<file path="config.mk">
export PLATFORM = ihp-sg13g2
export DESIGN_NAME = frac_clk_sched
export DESIGN_NICKNAME = d
export VERILOG_FILES = /design/src/rtl/frac_clk_sched.sv
export SDC_FILE = /design/constraint.sdc
export NUM_CORES = 1
export LEC_CHECK = 0
export ABC_AREA = 1
export BUFFER_PORTS_ARGS = -buffer_cell sg13g2_buf_2
export CAP_MARGIN = 20
export CORE_ASPECT_RATIO = 1.2
export CORE_MARGIN = 20
export CORE_UTILIZATION = 28
export CTS_BUF_LIST = sg13g2_buf_4 sg13g2_buf_8
export CTS_CLUSTER_DIAMETER = 80
export DETAILED_ROUTE_END_ITERATION = 7
export PLACE_DENSITY = 0.47
export SETUP_SLACK_MARGIN = 0.15
export SLEW_MARGIN = 20
export SYNTH_ARGS = -nofsm -noshare
export SYNTH_HDL_FRONTEND = slang
export SYNTH_SLANG_ARGS = --single-unit
</file>
<file path="constraint.sdc">
create_clock -name clk_in -period 2.5 [get_ports clk_in]
set_input_delay 0.125 -clock clk_in [delete_from_list [all_inputs] [get_ports clk_in]]
set_output_delay 0.125 -clock clk_in [all_outputs]
set_load 0.01 [all_outputs]
</file>
<file path="src/rtl/frac_clk_sched.sv">
// Dual-modulus fractional clock scheduler: NUM_A periods of DIV_A cycles, then NUM_B of DIV_B.
// New ratios are buffered in a one-deep pending slot and only take effect at frame boundaries.
module frac_clk_sched #(
    parameter int DIV_W     = 8,
    parameter int CNT_W     = 8,
    parameter int DEF_DIV_A = 5,
    parameter int DEF_NUM_A = 9,
    parameter int DEF_DIV_B = 8,
    parameter int DEF_NUM_B = 1
) (
    input  logic             clk_in,
    input  logic             rst,
    input  logic             en,
    input  logic             cfg_valid,
    output logic             cfg_ready,
    input  logic [DIV_W-1:0] cfg_div_a,
    input  logic [CNT_W-1:0] cfg_num_a,
    input  logic [DIV_W-1:0] cfg_div_b,
    input  logic [CNT_W-1:0] cfg_num_b,
    output logic             clk_out,
    output logic             frame_done,
    output logic             phase_b,
    output logic             active
);

    typedef enum logic [1:0] {IDLE, RUN_A, RUN_B} state_t;

    state_t           state, next_state, restart_state;
    logic [DIV_W-1:0] div_a, div_b, pend_div_a, pend_div_b, period_cnt, cur_div;
    logic [CNT_W-1:0] num_a, num_b, pend_num_a, pend_num_b, phase_cnt, cur_num;
    logic [CNT_W-1:0] new_num_a, new_num_b;
    logic             pend_full, accept, load_pend;
    logic             period_end, phase_end, frame_end;
    logic             clk_out_nxt, frame_done_nxt, phase_b_nxt, active_nxt;

    function automatic logic [DIV_W-1:0] fix_div(input logic [DIV_W-1:0] d);
        return (d < DIV_W'(2)) ? DIV_W'(2) : d;
    endfunction

    assign cfg_ready = ~pend_full;
    assign accept    = cfg_valid & ~pend_full;

    always_comb begin
        cur_div    = (state == RUN_B) ? div_b : div_a;
        cur_num    = (state == RUN_B) ? num_b : num_a;
        period_end = (state != IDLE) && (period_cnt == cur_div - DIV_W'(1));
        phase_end  = period_end && (phase_cnt == cur_num - CNT_W'(1));
        frame_end  = phase_end && ((state == RUN_B) || (num_b == '0));
        // Only a config already pending before this edge is applied; one accepted now waits.
        load_pend  = pend_full && ((state == IDLE) || frame_end);
        new_num_a  = load_pend ? pend_num_a : num_a;
        new_num_b  = load_pend ? pend_num_b : num_b;
    end

    always_ff @(posedge clk_in or posedge rst) begin
        if (rst) begin
            pend_full  <= 1'b0;
            pend_div_a <= '0;
            pend_num_a <= '0;
            pend_div_b <= '0;
            pend_num_b <= '0;
            div_a      <= DIV_W'(DEF_DIV_A);
            num_a      <= CNT_W'(DEF_NUM_A);
            div_b      <= DIV_W'(DEF_DIV_B);
            num_b      <= CNT_W'(DEF_NUM_B);
        end else begin
            if (accept) begin
                pend_full  <= 1'b1;
                pend_div_a <= fix_div(cfg_div_a);
                pend_num_a <= cfg_num_a;
                pend_div_b <= fix_div(cfg_div_b);
                pend_num_b <= cfg_num_b;
            end else if (load_pend) begin
                pend_full  <= 1'b0;
            end
            if (load_pend) begin
                div_a <= pend_div_a;
                num_a <= pend_num_a;
                div_b <= pend_div_b;
                num_b <= pend_num_b;
            end
        end
    end

    always_ff @(posedge clk_in or posedge rst) begin
        if (rst) begin
            state      <= IDLE;
            period_cnt <= '0;
            phase_cnt  <= '0;
            clk_out    <= 1'b0;
            frame_done <= 1'b0;
            phase_b    <= 1'b0;
            active     <= 1'b0;
        end else begin
            state      <= next_state;
            clk_out    <= clk_out_nxt;
            frame_done <= frame_done_nxt;
            phase_b    <= phase_b_nxt;
            active     <= active_nxt;
            if (state == IDLE || period_end) begin
                period_cnt <= '0;
            end else begin
                period_cnt <= period_cnt + DIV_W'(1);
            end
            if (state == IDLE || phase_end) begin
                phase_cnt <= '0;
            end else if (period_end) begin
                phase_cnt <= phase_cnt + CNT_W'(1);
            end
        end
    end

    always_comb begin
        restart_state = IDLE;
        if (en && ((new_num_a != '0) || (new_num_b != '0))) begin
            restart_state = (new_num_a != '0) ? RUN_A : RUN_B;
        end
        next_state = state;
        case (state)
            IDLE: begin
                if (!pend_full && en && ((num_a != '0) || (num_b != '0))) begin
                    next_state = (num_a != '0) ? RUN_A : RUN_B;
                end
            end
            RUN_A: begin
                if (phase_end) begin
                    next_state = (num_b != '0) ? RUN_B : restart_state;
                end
            end
            RUN_B: begin
                if (phase_end) begin
                    next_state = restart_state;
                end
            end
            default: next_state = IDLE;
        endcase
    end

    always_comb begin
        clk_out_nxt    = period_end;
        frame_done_nxt = frame_end;
        phase_b_nxt    = (next_state == RUN_B);
        active_nxt     = (next_state != IDLE);
    end

endmodule

</file>
<file path="ihp-sg13g2_excerpts/config.mk">
# Excerpt of ihp-sg13g2/config.mk
# The design's config.mk overrides what is set with ?=.
export DONT_USE_CELLS += \
sg13g2_lgcp_1 \
sg13g2_sighold \
sg13g2_slgcp_1 \
sg13g2_dfrbp_2
export MIN_ROUTING_LAYER    ?= Metal2
export MAX_ROUTING_LAYER    ?= Metal5
</file>
<file path="ihp-sg13g2_excerpts/tech.lef">
# Excerpt of ihp-sg13g2/lef/sg13g2_tech.lef
LAYER Metal2
  TYPE ROUTING ;
  DIRECTION VERTICAL ;
  PITCH 0.48 ;
  WIDTH 0.20 ;
END Metal2
LAYER Metal3
  TYPE ROUTING ;
  DIRECTION HORIZONTAL ;
  PITCH 0.42 ;
  WIDTH 0.20 ;
END Metal3
LAYER Metal4
  TYPE ROUTING ;
  DIRECTION VERTICAL ;
  PITCH 0.48 ;
  WIDTH 0.20 ;
END Metal4
LAYER Metal5
  TYPE ROUTING ;
  DIRECTION HORIZONTAL ;
  PITCH 0.42 ;
  WIDTH 0.20 ;
END Metal5
# Excerpt of ihp-sg13g2/lef/sg13g2_stdcell.lef
SITE CoreSite
  CLASS CORE ;
  SIZE 0.48 BY 3.78 ;
END CoreSite
</file>
<file path="ihp-sg13g2_excerpts/setRC.tcl">
# Excerpt of ihp-sg13g2/setRC.tcl
# kohm/um and pF/um, for estimates until the routed wires are extracted.
set_layer_rc -layer Metal2 -resistance 2.53519E-03 -capacitance 1.69121E-04
set_layer_rc -layer Metal3 -resistance 1.54329E-03 -capacitance 1.82832E-04
set_layer_rc -layer Metal4 -resistance 6.31424E-04 -capacitance 1.66454E-04
set_layer_rc -layer Metal5 -resistance 6.84051E-04 -capacitance 8.57431E-05
set_wire_rc -signal -resistance 2.07259E-03 -capacitance 1.73072E-04
set_wire_rc -clock -resistance 2.48603E-03 -capacitance 1.44812E-04
</file>
<file path="ihp-sg13g2_excerpts/cells.lib">
/* Excerpt of the cell library that the flow read, with its values unchanged. Cells: for some kinds
   of gate, the type with the most instances after synthesis of the first run. Some cells of the
   worst setup path after layout of the first run are included. Some of that path's arcs have their
   delay table, in full. Everything else is left out. */
/* ihp-sg13g2/lib/sg13g2_stdcell_typ_1p20V_25C.lib */
library (sg13g2_stdcell_typ_1p20V_25C) {
  delay_model : table_lookup;
  capacitive_load_unit (1,pf);
  leakage_power_unit : "1pW";
  time_unit : "1ns";
  voltage_unit : "1V";
  input_threshold_pct_fall : 50;
  input_threshold_pct_rise : 50;
  nom_temperature : 25;
  nom_voltage : 1.2;
  output_threshold_pct_fall : 50;
  output_threshold_pct_rise : 50;
  slew_lower_threshold_pct_fall : 20;
  slew_lower_threshold_pct_rise : 20;
  slew_upper_threshold_pct_fall : 80;
  slew_upper_threshold_pct_rise : 80;
  operating_conditions (sg13g2_stdcell_typ_1p20V_25C) {
    process : 1;
    temperature : 25;
    voltage : 1.2;
  }
  lu_table_template (TIMING_DELAY_7x7ds1) {
    variable_1 : input_net_transition;
    variable_2 : total_output_net_capacitance;
  }
  cell (sg13g2_dfrbpq_1) {
    area : 48.9888;
    cell_leakage_power : 510.516;
    pin (Q) {
      direction : "output";
      function : "IQ";
    }
    pin (CLK) {
      direction : "input";
      capacitance : 0.00276968;
    }
    pin (D) {
      direction : "input";
      capacitance : 0.00141962;
    }
    pin (RESET_B) {
      direction : "input";
      capacitance : 0.00508666;
    }
    ff (IQ,IQN) {
      clear : "RESET_B'";
      clocked_on : "CLK";
      next_state : "D";
    }
  }
  cell (sg13g2_dfrbpq_2) {
    area : 50.8032;
    pin (Q) {
      direction : "output";
      function : "IQ";
      timing () {
        related_pin : "CLK";
        timing_sense : non_unate;
        timing_type : rising_edge;
        cell_fall (TIMING_DELAY_7x7ds1) {
          index_1 ("0.0186, 0.0966, 0.174, 0.3294, 0.6408, 1.263, 2.5074");
          index_2 ("0.001, 0.0468, 0.078, 0.1296, 0.216, 0.36, 0.6");
          values ( \
            "0.166796, 0.229169, 0.264228, 0.321604, 0.417295, 0.576601, 0.841756", \
            "0.204373, 0.266674, 0.301771, 0.359087, 0.454836, 0.614001, 0.879566", \
            "0.229688, 0.291984, 0.327085, 0.384473, 0.480137, 0.639458, 0.904642", \
            "0.266348, 0.328652, 0.363775, 0.42114, 0.516847, 0.676008, 0.941281", \
            "0.317347, 0.379652, 0.414753, 0.472102, 0.567793, 0.727, 0.992259", \
            "0.386113, 0.448498, 0.483598, 0.540978, 0.636648, 0.795895, 1.06114", \
            "0.47277, 0.535037, 0.570129, 0.627507, 0.723248, 0.882508, 1.14765" \
          );
        }
      }
    }
    pin (CLK) {
      direction : "input";
      capacitance : 0.00277906;
    }
    pin (D) {
      direction : "input";
      capacitance : 0.00142328;
    }
    pin (RESET_B) {
      direction : "input";
      capacitance : 0.00513072;
    }
    ff (IQ,IQN) {
      clear : "RESET_B'";
      clocked_on : "CLK";
      next_state : "D";
    }
  }
  cell (sg13g2_inv_1) {
    area : 5.4432;
    cell_leakage_power : 63.0032;
    pin (Y) {
      direction : "output";
      function : "!(A)";
    }
    pin (A) {
      direction : "input";
      capacitance : 0.00286745;
    }
  }
  cell (sg13g2_nand2_1) {
    area : 7.2576;
    cell_leakage_power : 81.2456;
    pin (Y) {
      direction : "output";
      function : "!(A*B)";
    }
    pin (A) {
      direction : "input";
      capacitance : 0.00288593;
    }
    pin (B) {
      direction : "input";
      capacitance : 0.00297812;
    }
  }
  cell (sg13g2_nand2_2) {
    area : 10.8864;
    pin (Y) {
      direction : "output";
      function : "!(A*B)";
      timing () {
        related_pin : "B";
        timing_sense : negative_unate;
        timing_type : combinational;
        cell_fall (TIMING_DELAY_7x7ds1) {
          index_1 ("0.0186, 0.0966, 0.174, 0.3294, 0.6408, 1.263, 2.5074");
          index_2 ("0.001, 0.0468, 0.078, 0.1296, 0.216, 0.36, 0.6");
          values ( \
            "0.0335398, 0.133185, 0.199677, 0.309473, 0.493418, 0.799786, 1.31017", \
            "0.0573555, 0.170153, 0.237361, 0.347459, 0.53152, 0.838136, 1.34871", \
            "0.0707263, 0.201703, 0.271956, 0.383336, 0.567648, 0.874229, 1.38559", \
            "0.0874377, 0.253501, 0.332187, 0.450887, 0.638709, 0.946017, 1.45676", \
            "0.109149, 0.33448, 0.431088, 0.567201, 0.771483, 1.08904, 1.60204", \
            "0.141235, 0.454795, 0.580609, 0.752435, 0.993675, 1.34648, 1.8855", \
            "0.190172, 0.620193, 0.797667, 1.02807, 1.33693, 1.76615, 2.37824" \
          );
        }
      }
    }
    pin (A) {
      direction : "input";
      capacitance : 0.00559162;
    }
    pin (B) {
      direction : "input";
      capacitance : 0.00571313;
    }
  }
  cell (sg13g2_nor2_1) {
    area : 7.2576;
    cell_leakage_power : 82.9235;
    pin (Y) {
      direction : "output";
      function : "!(A+B)";
    }
    pin (A) {
      direction : "input";
      capacitance : 0.00304068;
    }
    pin (B) {
      direction : "input";
      capacitance : 0.00291906;
    }
  }
  cell (sg13g2_o21ai_1) {
    area : 9.072;
    cell_leakage_power : 126.64;
    pin (Y) {
      direction : "output";
      function : "!((A1+A2)*B1)";
    }
    pin (A1) {
      direction : "input";
      capacitance : 0.00337155;
    }
    pin (A2) {
      direction : "input";
      capacitance : 0.0033406;
    }
    pin (B1) {
      direction : "input";
      capacitance : 0.00320963;
    }
  }
}
</file>
; ---- After elaboration in Yosys (flattened, before gate mapping)
; Cells that the tools add are included.
[op_classes]
n_bitwise = 2
muxes = 19
n_addsub = 4
eq_ne = 5
magnitude_cmp = 2
reduce_logical = 24
[op_table]
columns = op, count
row1 = 2-to-1 mux 8 bit, 9
row2 = nonzero test 8 bit, 4
row3 = adder 8 x 1 -> 8 bit (second input constant), 2
row4 = equality test 8 bit, 2
row5 = < comparator 8 x 2 -> 1 bit (second input constant), 2
row6 = subtractor 8 x 1 -> 8 bit (second input constant), 2
row7 = 2-to-1 mux 2 bit, 7
row8 = logical NOT 8 bit, 1
row9 = nonzero test 2 bit, 4
row10 = logical AND 1 bit, 7
row11 = logical OR 1 bit, 6
row12 = one-hot mux 2 bit (3 select lines), 1
row13 = equality test 2 bit (second input constant), 2
row14 = equality test 2 x 1 -> 1 bit (second input constant), 1
row15 = logical NOT 2 bit, 1
row16 = 2-to-1 mux 1 bit, 2
row17 = bitwise AND 1 bit, 1
row18 = logical NOT 1 bit, 1
row19 = NOT 1 bit, 1
[word_totals]
out_inout_bits = 5
regBits = 87

; ---- Depth between registers and ports, before layout
; Gate-level depths: netlist of the first run.
[logic_depth]
word_depth = 18
depth_mapped = 29
mapped_depth_nobuf = 26

; ---- Worst setup path after synthesis of the first run
; Ideal clock, no wire load.
[synth_timing]
path_type = register to register
start = register, netlist name phase_b
end = register active
path_slack_ps = 334
required_ps = 2381
stages_incl_launch_ff = 28
arrival_ps = 2046
synth_period_minus_slack_ps = 2166
setup_ps = 119
cell_sequence = dfrbpq_1 nand2_2 buf_8 nand2_1 nand2_1 nor2_2 nand3_1 nor2_2 nand2_2 nand2_2 nand2_1 nand2_2 nand3_1 nor2_2 nand3_1 nand2_2 buf_8 nand2_2 buf_8 nand2_1 nand2_2 nor2_2 nand2_2 nor2_2 nand3_1 nand2_1 a21oi_2 nand3_1
[synth_rtl]
columns = item, line
row1 = end signal: assignment, 99  ; active <= active_nxt;
row2 = end: declaration, 23  ; output logic active

; ---- Final worst setup path of the first run
[layout_timing]
start = register state[0]
end = register num_a[0]
[layout_between]
elab_chain_len = 10
[layout_rtl]
columns = item, line
row1 = start: declaration, 28  ; state_t state, next_state, restart_state;
row2 = start signal: assignment, 95  ; state <= next_state;
row3 = equality test 2 bit, "44, 45, 48"
row4 = 2-to-1 mux 8 bit, 44  ; cur_div = (state == RUN_B) ? div_b : div_a;
row5 = subtractor 8 x 1 -> 8 bit, 46  ; period_end = (state != IDLE) && (period_cnt == cur_div - DIV_W'(1));
row6 = equality test 8 bit, 46
row7 = logical AND 1 bit, 46
row8 = logical AND 1 bit, 47  ; phase_end = period_end && (phase_cnt == cur_num - CNT_W'(1));
row9 = logical AND 1 bit, 48  ; frame_end = phase_end && ((state == RUN_B) || (num_b == '0));
row10 = logical OR 1 bit (*), 50  ; load_pend = pend_full && ((state == IDLE) || frame_end);
row11 = logical AND 1 bit (*), 50
row12 = 2-to-1 mux 8 bit (*), n/a
row13 = end signal: assignment, 63  ; num_a <= CNT_W'(DEF_NUM_A);
row14 = end signal: assignment, 78  ; num_a <= pend_num_a;
row15 = end: declaration, 30  ; logic [CNT_W-1:0] num_a, num_b, pend_num_a, pend_num_b, phase_cnt, cur_num;
; Every way passes the cells marked *; elsewhere a longest branch is shown, timed or not.
; A chain may end at the register's enable or synchronous reset.

; ---- Cells and area after synthesis of the first run, for the excerpt's cell types
[synth_cells_by_type]
columns = cell, count, total_area_um2
row1 = nand2_1, 117, 849.1
row2 = dfrbpq_1, 86, 4213.0
row3 = inv_1, 70, 381.0
row4 = o21ai_1, 54, 489.9
row5 = nor2_1, 36, 261.3
row6 = nand2_2, 21, 228.6
row7 = types not in the excerpt (20), 152, 1647.4
row8 = all cells, 536, 8070.4

; ---- Slew, load and delay along the final worst setup path of the first run
; Extracted parasitics: loads include the wires, and delays are computed at the effective capacitance, not at the whole load.
[layout_launch]
path_type = register to register
launch_clock_arrival_ns = 0.2324
[layout_path_arcs]
columns = cell, pins, edges, input_wire_delay_ns, in_slew_ns, fanout, load_cap_pF, cell_delay_ns, t_out_ns
row1 = dfrbpq_2, CLK to Q, rise to fall, 0.0000, 0.0363, 2, 0.0218, 0.2036, 0.4360
row2 = inv_4, A to Y, fall to rise, 0.0001, 0.0459, 2, 0.0099, 0.0292, 0.4653
row3 = nand2_2, B to Y, rise to fall, 0.0000, 0.0222, 4, 0.0253, 0.0876, 0.5529
row4 = buf_8, A to X, fall to fall, 0.0001, 0.0879, 7, 0.0287, 0.1058, 0.6589
row5 = buf_1, A to X, fall to fall, 0.0005, 0.0279, 2, 0.0084, 0.0748, 0.7342
row6 = buf_1, A to X, fall to fall, 0.0001, 0.0349, 1, 0.0046, 0.0684, 0.8026
row7 = o21ai_1, A2 to Y, fall to rise, 0.0000, 0.0244, 2, 0.0103, 0.1264, 0.9291
row8 = inv_1, A to Y, rise to fall, 0.0002, 0.1329, 3, 0.0146, 0.0986, 1.0278
row9 = nor2_2, A to Y, fall to rise, 0.0001, 0.0742, 3, 0.0136, 0.0966, 1.1245
row10 = nand3_1, A to Y, rise to fall, 0.0001, 0.0750, 1, 0.0036, 0.0792, 1.2038
row11 = nand2_1, A to Y, fall to rise, 0.0000, 0.0856, 1, 0.0066, 0.0614, 1.2652
row12 = nand2_2, A to Y, rise to fall, 0.0000, 0.0479, 2, 0.0085, 0.0534, 1.3186
row13 = [5 not listed], n/a, n/a, n/a, n/a, n/a, n/a, n/a, n/a
row14 = nand2_2, A to Y, rise to fall, 0.0010, 0.0976, 3, 0.0169, 0.0908, 1.8373
row15 = buf_8, A to X, fall to fall, 0.0002, 0.0730, 8, 0.0528, 0.1071, 1.9446
row16 = nand2_2, A to Y, fall to rise, 0.0004, 0.0354, 1, 0.0075, 0.0345, 1.9796
row17 = nand2_2, A to Y, rise to fall, 0.0001, 0.0355, 2, 0.0092, 0.0512, 2.0308
row18 = buf_1, A to X, fall to fall, 0.0000, 0.0418, 1, 0.0030, 0.0674, 2.0983
row19 = buf_1, A to X, fall to fall, 0.0000, 0.0204, 1, 0.0058, 0.0653, 2.1636
row20 = buf_2, A to X, fall to fall, 0.0000, 0.0274, 1, 0.0094, 0.0763, 2.2400
row21 = buf_2, A to X, fall to fall, 0.0002, 0.0272, 1, 0.0085, 0.0750, 2.3152
row22 = buf_2, A to X, fall to fall, 0.0002, 0.0260, 1, 0.0090, 0.0753, 2.3906
row23 = buf_1, A to X, fall to fall, 0.0001, 0.0268, 1, 0.0033, 0.0618, 2.4525
row24 = buf_1, A to X, fall to fall, 0.0000, 0.0207, 1, 0.0031, 0.0588, 2.5114
row25 = inv_1, A to Y, fall to rise, 0.0000, 0.0200, 1, 0.0020, 0.0237, 2.5350
[layout_path_end]
arrival_ns = 2.5350
required_ns = 2.6185
path_slack_ns = 0.0834

==> metrics.txt, run 1 <==
outcome=complete, but fails checks; failing checks=fanout limit; fraction of layout cells with a size suffix above 1=0.190; I/O pin count=41; worst min path class=in2reg; P per Cell Area=between 500 and 600 nW/um^2; register area share after synthesis=0.522; Sw Ratio=0.274; cts bufs inserted=17; Seq pwr share=0.541; CP Class=reg2reg; first-pass GRT wire length=23800 um; vias in the first global route=3816; Critical Path AT=2.54 ns; sequential cell area=4220 sq um; GRT Residual Overflow=0; Routed Antenna Nets=0; Clock power frac=0.167; Hold EP=pend_num_b[3]$_DFFE_PP0P_; syn nets=572; Final Skew=0.00608 ns; XOR/XNOR Fraction of Synth Area=0.0216; mux share of post-synthesis cell area=0.0270; ant diodes=0; FF-to-FF Start=state[0]$_DFF_PP0_; hold_buf cts=0; post-synthesis compound-gate area fraction=0.0776; Filler cells=between 1500 and 2000; Max transition margin=0.896; synthesized flop and latch total=86; max cap viols=0; CTS tree=built; final setup vio count=0; CTS sink cnt=86; num tapcells=0; Metal2 Track Usage GR=0.116; DRC=0; Final Max Tran Viols=0; CTS root buf=buf_8; worst-path fanout max=8; GR Layer Usage Metal3=0.0759; CP max-delay cell=dfrbpq_2; PortBufs=40; Top Usage Layer GRT=Metal2; 1st-pass router iterations=4; Crit path required time=2.62 ns; P_int=3.83 mW; r2r endpoint=num_a[0]$_DFF_PP1_; Max Clk Rate=between 400 and 500 MHz; Ys Warns=1; Logic pwr share=0.293; Final TNS setup=0 ns; startpoint types=flop; Worst path max stage delay=0.20 ns; via count=3646; Longest Clk Path Bufs=2; worst-case reg-to-reg path depth=28; most frequent cells in the layout=107 x nand2_1, 84 x dfrbpq_1, 79 x inv_1; Total Routing Usage GR=0.0469; period utilization=0.967; worst slew pin tran=around 0.26 ns; number of distinct library cells after synthesis=26; fraction of the mapped netlist area in simple logic gates=0.276; main combinational cell family by area after synthesis=simple AND/OR/NAND/NOR gates; reg-to-reg slack, setup=0.08 ns; max-fanout violation count=1; Metal4 GRT Util=0.000606; drt wl/cell=22.4 um; post-DP HPWL=11500 um; FP Rows=48; area occupied by multi-input gates=3300 sq um; core footprint=28000 sq um; synthesized area=8070 sq um; most common cell after layout, fill and taps aside=nand2_1; leakage=around 1200 nW; delay-heaviest family, CP=buffers and inverters; Area Growth Syn to Fin=16.9%; CP Capture Type=flop; Tmin final=2.42 ns; Initial Util=0.288; Fin. Hold Viols=0; die area=44100 sq um; RSZ-0062 raised after global routing=true; gpl congestion=0.519; die span in y=226 um; Die Wd=195 um; Vias per Instance=around 5.5; final layout net count=692; worst-skew pair later-pin latency=0.23 ns; hold depth=3; First DRT Iteration DRCs=between 90 and 100; Post-Syn Instances=536; largest net degree at the start of global routing=17; Worst VDD drop=7.47 mV; worst path buffer plus inverter count=14; DRT Wirelength=14900 um; Clk pin slew, worst setup/hold paths=around 0.04 ns; hold path startpoint=cfg_num_b[3]; switching pwr=1.44 mW; H-tree Lvls=4; syn_area_per_cell=roughly 15 sq um; antenna violations before repair=0; Finished Core Util=0.336
==> routing by layer <==
| metal | up-vias | routed length (um) |
|---|---|---|
| Metal4 | 0 | 208 |
| Metal1 | 2026 | - |
| Metal5 | - | 0 |
| Metal2 | 1577 | 8020 |
| Metal3 | 43 | 6650 |
==> power groups by stage <==
stage	Clock, mW	Combinational (mW)	Sequential [mW]
4_1_cts	0.905	1.49	2.87
6_report	0.879	1.54	2.85
3_5_place_dp	0	1.38	2.88
5_1_grt	0.958	1.75	2.91
2_1_floorplan	0	1.10	2.80
3_3_place_gp	0	1.36	2.88
==> flip-flops by register name, summed over array words and instances, names as in the netlist <==
signal,cells
div_a,8
active,1
div_b,8
num_b,8
phase_cnt,8
phase_b,1
frame_done,1
pend_div_a,8
pend_num_a,8
state,1
pend_div_b,8
period_cnt,8
pend_full,1
pend_num_b,8
num_a,8
clk_out,1
==> worst max-delay path by stage <==
stage / cells after the start / endpoint / from / slack, ns
floorplan: 27 / active$_DFF_PP0_ / phase_b$_DFF_PP0_ / 0.33
global placement: 24 / active$_DFF_PP0_ / state[0]$_DFF_PP0_ / 0.006
detailed placement: 24 / active$_DFF_PP0_ / state[0]$_DFF_PP0_ / -0.01
CTS: 27 / active$_DFF_PP0_ / state[0]$_DFF_PP0_ / 0.14
global route: 26 / active$_DFF_PP0_ / state[0]$_DFF_PP0_ / -0.14
finish: 28 / num_a[0]$_DFF_PP1_ / state[0]$_DFF_PP0_ / 0.08
==> through the flow <==
stage	area (sq um)	setup WS (ns)	power, mW	cells	hold WS (ns)
2_1_floorplan	8070	0.334	3.90	536	0.224
4_1_cts	9310	0.142	5.26	657	0.0445
3_3_place_gp	8560	0.00642	4.24	600	0.280
3_5_place_dp	8560	-0.0141	4.26	600	0.279
5_1_grt	9430	-0.139	5.61	664	0.0403
6_report	9430	0.0834	5.28	664	0.0612
==> logic make-up after synthesis <==
family | Yosys count
AOI/OAI and AO/OA | 68
xor gates and xnor gates | 12
buffers and inverters | 90
DFF | 86
muxes | 12
and+or+nand+nor | 268
==> synth_stat cells, drive strengths merged <==
master / n / area, sq um
mux2: 12 / 218
a21oi: 12 / 114
xor2: 2 / 29.0
and2: 2 / 18.1
buf: 19 / 220
xnor2: 10 / 145
dfrbpq: 86 / 4210
nor3: 16 / 145
nand2: 138 / 1080
nand2b: 14 / 127
and3: 1 / 12.7
nand4: 2 / 21.8
o21ai: 54 / 490
nor2: 45 / 359
nor4: 7 / 76.2
nor2b: 7 / 63.5
a22oi: 2 / 21.7
inv: 71 / 392
nand3: 36 / 327
==> layout make-up <==
cell class | count | share of cell area
Clock inverter | 10 | 0.00577
Inverter | 71 | 0.0417
Clock buffer | 17 | 0.0425
Sequential cell | 86 | 0.447
Multi-Input combinational cell | 360 | 0.350
Timing Repair Buffer | 120 | 0.113
==> worst reg2reg max path: cells and delay by family, from the launching register on <==
family,cells,stage delay [ns]
AO/OA/AOI/OAI,1,0.13
buffers and inverters,14,1.02
flip-flops,1,0.20
AND/OR/NAND/NOR,13,0.97
==> timing repair <==
| item | CTS | global route |
|---|---|---|
| setup buffers | 30 | 7 |
| resized for setup | 19 | 23 |
| endpoints found under the setup margin | 6 | 28 |
| pin swaps | 11 | 13 |
(Power assumes the default switching activity.)
==> run 2, diff against run 1 <==
==> constraint.sdc (replaced) <==
create_clock -name clk_in -period 2.5 [get_ports clk_in]
set_input_delay 0.125 -clock clk_in [delete_from_list [all_inputs] [get_ports clk_in]]
set_output_delay 0.125 -clock clk_in [all_outputs]
set_load 0.1 [all_outputs]
==> metrics.txt, run 2 (synthesis results as in run 1) <==
core footprint=28000 sq um; leakage=~1200 nW; Die Wd=195 um; DRT Wirelength=about 15000 um; Worst VDD drop=14.7 mV; post-DP HPWL=11400 um; Area Growth Syn to Fin=19.8%; period utilization=0.946; delay-heaviest family, CP=simple AND/OR/NAND/NOR gates; worst slew pin tran=0.349 ns; Final Skew=0.00574 ns; Vias per Instance=5.52; ant diodes=0; vias in the first global route=3837; worst min path class=in2reg; first-pass GRT wire length=between 20000 and 25000 um; largest net degree at the start of global routing=17; die span in y=roughly 230 um; final setup vio count=0; worst-path fanout max=8; fraction of layout cells with a size suffix above 1=0.234; hold_buf cts=0; Longest Clk Path Bufs=2; Final Max Tran Viols=0; drt wl/cell=22.6 um; worst path buffer plus inverter count=6; max-fanout violation count=1; CP Capture Type=flop; max cap viols=0; P per Cell Area=557 nW/um^2; FF-to-FF Start=state[0]$_DFF_PP0_; worst-skew pair later-pin latency=0.23 ns; total chip power=5.39 mW; hold path startpoint=cfg_num_b[5]; reg-to-reg slack, setup=0.13 ns; First DRT Iteration DRCs=155; Max Clk Rate=roughly 420 MHz; cts bufs inserted=17; failing checks=fanout limit; H-tree Lvls=4; final layout net count=704; PortBufs=40; DRC=0; Top cell by count, worst path=nand2_2; num tapcells=0; worst slack, placed=0.0134 ns; Total Routing Usage GR=0.0475; Final TNS setup=0 ns; Clk pin slew, worst setup/hold paths=0.03 ns; worst-case reg-to-reg path depth=28; Max transition margin=0.861; startpoint types=flop; CP max-delay cell=dfrbpq_2; CTS tree=built; Tmin final=2.37 ns; antenna violations before repair=0; FP Rows=48; via count=between 3000 and 4000; r2r endpoint=active$_DFF_PP0_; Final WS setup=0.134 ns; CTS root buf=buf_8; Worst path max stage delay=approximately 0.19 ns; CP Class=reg2reg; GRT Residual Overflow=0; Filler cells=roughly 1900; RSZ-0062 raised after global routing=true; Crit path required time=~2.6 ns; outcome=complete, but fails checks; WP depth=28; 1st-pass router iterations=4; gpl congestion=0.527; Initial Util=0.288; Fin. Hold Viols=0; most frequent cells in the layout=92 x nand2_1, 84 x dfrbpq_1, 76 x inv_1; Critical Path AT=2.48 ns; most common cell after layout, fill and taps aside=nand2_1; hold depth=3; die area=44100 sq um; I/O pin count=41; Hold EP=pend_num_b[5]$_DFFE_PP0P_; CTS sink cnt=86; Routed Antenna Nets=0; Finished Core Util=0.345
## run 2: changes by cell type in the layout (fill, tap and decap cells not counted), sizes merged
cell	previous run	this run
buf	137	149
## run 2: power breakdown
| part | total (mW) | internal, mW | switching [mW] |
|---|---|---|---|
| combinational | 1.65 | 0.701 | 0.951 |
| sequential | 2.86 | 2.65 | 0.209 |
| clock | 0.880 | 0.507 | 0.371 |
## run 2: stage by stage
step	std cells	cell area [sq um]	hold WS, ns
3_5_place_dp	601	8610	0.285
5_1_grt	676	9670	0.0159
2_1_floorplan	536	8070	0.224
6_report	676	9670	0.0523
4_1_cts	659	9340	0.0341
3_3_place_gp	601	8610	0.282
## run 2: how the worst max path moves through the flow
| stage | from | slack, ns | end |
|---|---|---|---|
| global placement | state[0]$_DFF_PP0_ | 0.06 | active$_DFF_PP0_ |
| global route | phase_b$_DFF_PP0_ | -0.08 | active$_DFF_PP0_ |
| detailed placement | state[0]$_DFF_PP0_ | 0.01 | active$_DFF_PP0_ |
| finish | state[0]$_DFF_PP0_ | 0.13 | active$_DFF_PP0_ |
| floorplan | phase_b$_DFF_PP0_ | 0.02 | active$_DFF_PP0_ |
| CTS | state[0]$_DFF_PP0_ | 0.15 | active$_DFF_PP0_ |
## run 2: routing by layer
layer | global-route usage | vias up | part of all wire | routed length, um
Metal2 | 0.114 | 1636 | 0.53 | 8040
Metal4 | 0.000707 | 0 | 0.022 | 337
Metal5 | 0 | - | 0 | 0
Metal3 | 0.0788 | 53 | 0.45 | 6920
Metal1 | - | 2044 | - | -
## run 2: final cells by class
| class | count | area [sq um] | share of cell area |
|---|---|---|---|
| repair buffers | 132 | 1200 | 0.125 |
| flip-flops and latches | 86 | 4220 | 0.436 |
| inverters | 71 | 399 | 0.0413 |
| clock buffers | 17 | 401 | 0.0415 |
| clock inverters | 10 | 54.4 | 0.00563 |
| multi-input cells | 360 | 3390 | 0.351 |
## run 2: what timing repair did
action                     in CTS  in global routing
setup endpoints to repair      19                 35
resized for setup              12                 51
setup buffers                  31                 17
pin swaps                      19                 32
## run 2: worst register-to-register path: cells and delay by family, from the launching register on
family | cells | stage delay, ns
DFF | 1 | 0.19
and+or+nand+nor | 20 | 1.31
AOI/OAI and AO/OA | 2 | 0.24
buffers and inverters | 6 | 0.53
==> run 3, diff against run 2 <==
- GPL_TIMING_DRIVEN: not set -> 0
==> metrics.txt, run 3 (synthesis results as in run 1) <==
outcome=complete, but fails checks; failing checks=fanout limit, setup timing; GRT Residual Overflow=0; worst min path class=in2reg; most frequent cells in the layout=109 x nand2_1, 84 x dfrbpq_1, 80 x inv_1; Total Routing Usage GR=0.0489; max cap viols=0; Tmin final=2.63 ns; gpl congestion=0.517; I/O pin count=41; DRT Metal2 WL=between 8000 and 9000 um; hold_buf cts=0; PortBufs=40; Initial Util=0.288; WL Metal4=269 um; via count=~3800; leakage=between 1000 and 1500 nW; CTS sink cnt=86; DRT Wirelength=between 15000 and 20000 um; P per Cell Area=558 nW/um^2; CP Capture Type=flop; FP Rows=48; worst-skew pair later-pin latency=0.24 ns; DRC=0; period utilization=1.05; Max transition margin=0.889; worst slew pin tran=0.279 ns; drt wl/cell=23.3 um; cts bufs inserted=17; Longest Clk Path Bufs=2; first-pass GRT wire length=24700 um; final layout net count=700; max-fanout violation count=1; ant diodes=0; Max Clk Rate=381 MHz; Worst VDD drop=11.4 mV; Finished Core Util=0.346; Final Max Tran Viols=0; startpoint types=flop; num tapcells=0; Top cell by count, worst path=nand2_2; Vias per Instance=5.58; Worst path max stage delay=0.19 ns; worst hold margin=between 0.05 and 0.06 ns; largest net degree at the start of global routing=17; Fin. Hold Viols=0; fraction of layout cells with a size suffix above 1=0.193; RSZ-0062 raised after global routing=true; vias in the first global route=about 3900; placed insts=608; H-tree Lvls=4; Final Skew=0.0111 ns; Routed Antenna Nets=0; CTS root buf=buf_8; antenna violations before repair=0; core footprint=28000 sq um; die area=44100 sq um; total chip power=5.42 mW; Clk pin slew, worst setup/hold paths=0.03 ns; final setup vio count=4; Area Growth Syn to Fin=20.4%; CP max-delay cell=dfrbpq_2; worst-path fanout max=8; Critical Path AT=2.74 ns; die span in y=between 200 and 250 um; worst slack, placed=-0.809 ns; 1st-pass router iterations=4; post-DP HPWL=12200 um; Final WS setup=-0.126 ns; DR WL Metal3=6790 um; First DRT Iteration DRCs=125; Die Wd=195 um; most common cell after layout, fill and taps aside=nand2_1; Crit path required time=2.62 ns; CP Class=reg2reg; Post-Layout Cell Count=between 600 and 700; CTS tree=built
[run 3: timing repair]
item	4_1_cts	5_1_grt
gates cloned	0	0
pin swaps	22	11
gates resized for setup	34	18
setup buffers	29	8
endpoints found under the setup margin	43	33
[run 3: final timing paths]
kind                            cells past startpoint  slack [ns]                       from                        end
worst max-delay path                               33       -0.13         state[0]$_DFF_PP0_           active$_DFF_PP0_
worst min-delay path                                3        0.06               cfg_num_b[6]  pend_num_b[6]$_DFFE_PP0P_
worst max register to register                     33       -0.13         state[0]$_DFF_PP0_           active$_DFF_PP0_
worst min register to register                      1        0.28  pend_div_a[0]$_DFFE_PP0P_       div_a[0]$_DFFE_PP1P_
max in group asynchronous                           5        1.66                        rst       div_a[4]$_DFFE_PP0P_
min in group asynchronous                           3        0.31                        rst       div_b[4]$_DFFE_PP0P_
[run 3: through the flow]
| step | TNS [ns] | cell area [sq um] |
|---|---|---|
| floorplan | 0 | 8070 |
| global placement | -0.123 | 8440 |
| detailed placement | -14.03 | 8670 |
| CTS | -0.153 | 9570 |
| global route | -1.23 | 9710 |
| finish | -0.394 | 9710 |
[run 3: worst max-delay path, delay by kind of cell (launching register included)]
kind,cells,cell delay [ns]
compound gates,2,0.17
buf+inv,11,0.82
flops,1,0.19
simple gates,20,1.33
[run 3: where the power goes]
group | switching [mW] | internal (mW) | total, mW
logic | 0.954 | 0.744 | 1.70
clock network | 0.373 | 0.507 | 0.881
registers | 0.192 | 2.65 | 2.84
total | 1.52 | 3.90 | 5.42
[run 3: routing by layer]
metal,up-vias,GRT usage,share of wire
Metal5,-,0,0.0014
Metal4,4,0.00141,0.017
Metal3,59,0.0762,0.43
Metal2,1641,0.124,0.55
Metal1,2046,-,-
[run 3: layout make-up]
type                       count  area (sq um)
timing repair buffer         109          1100
sequential                    86          4220
clock inverter                10          54.4
multi-input combinational    360          3300
buffer                        19           256
clock buffer                  17           401
inverter                      71           392
fill                        1855         18300
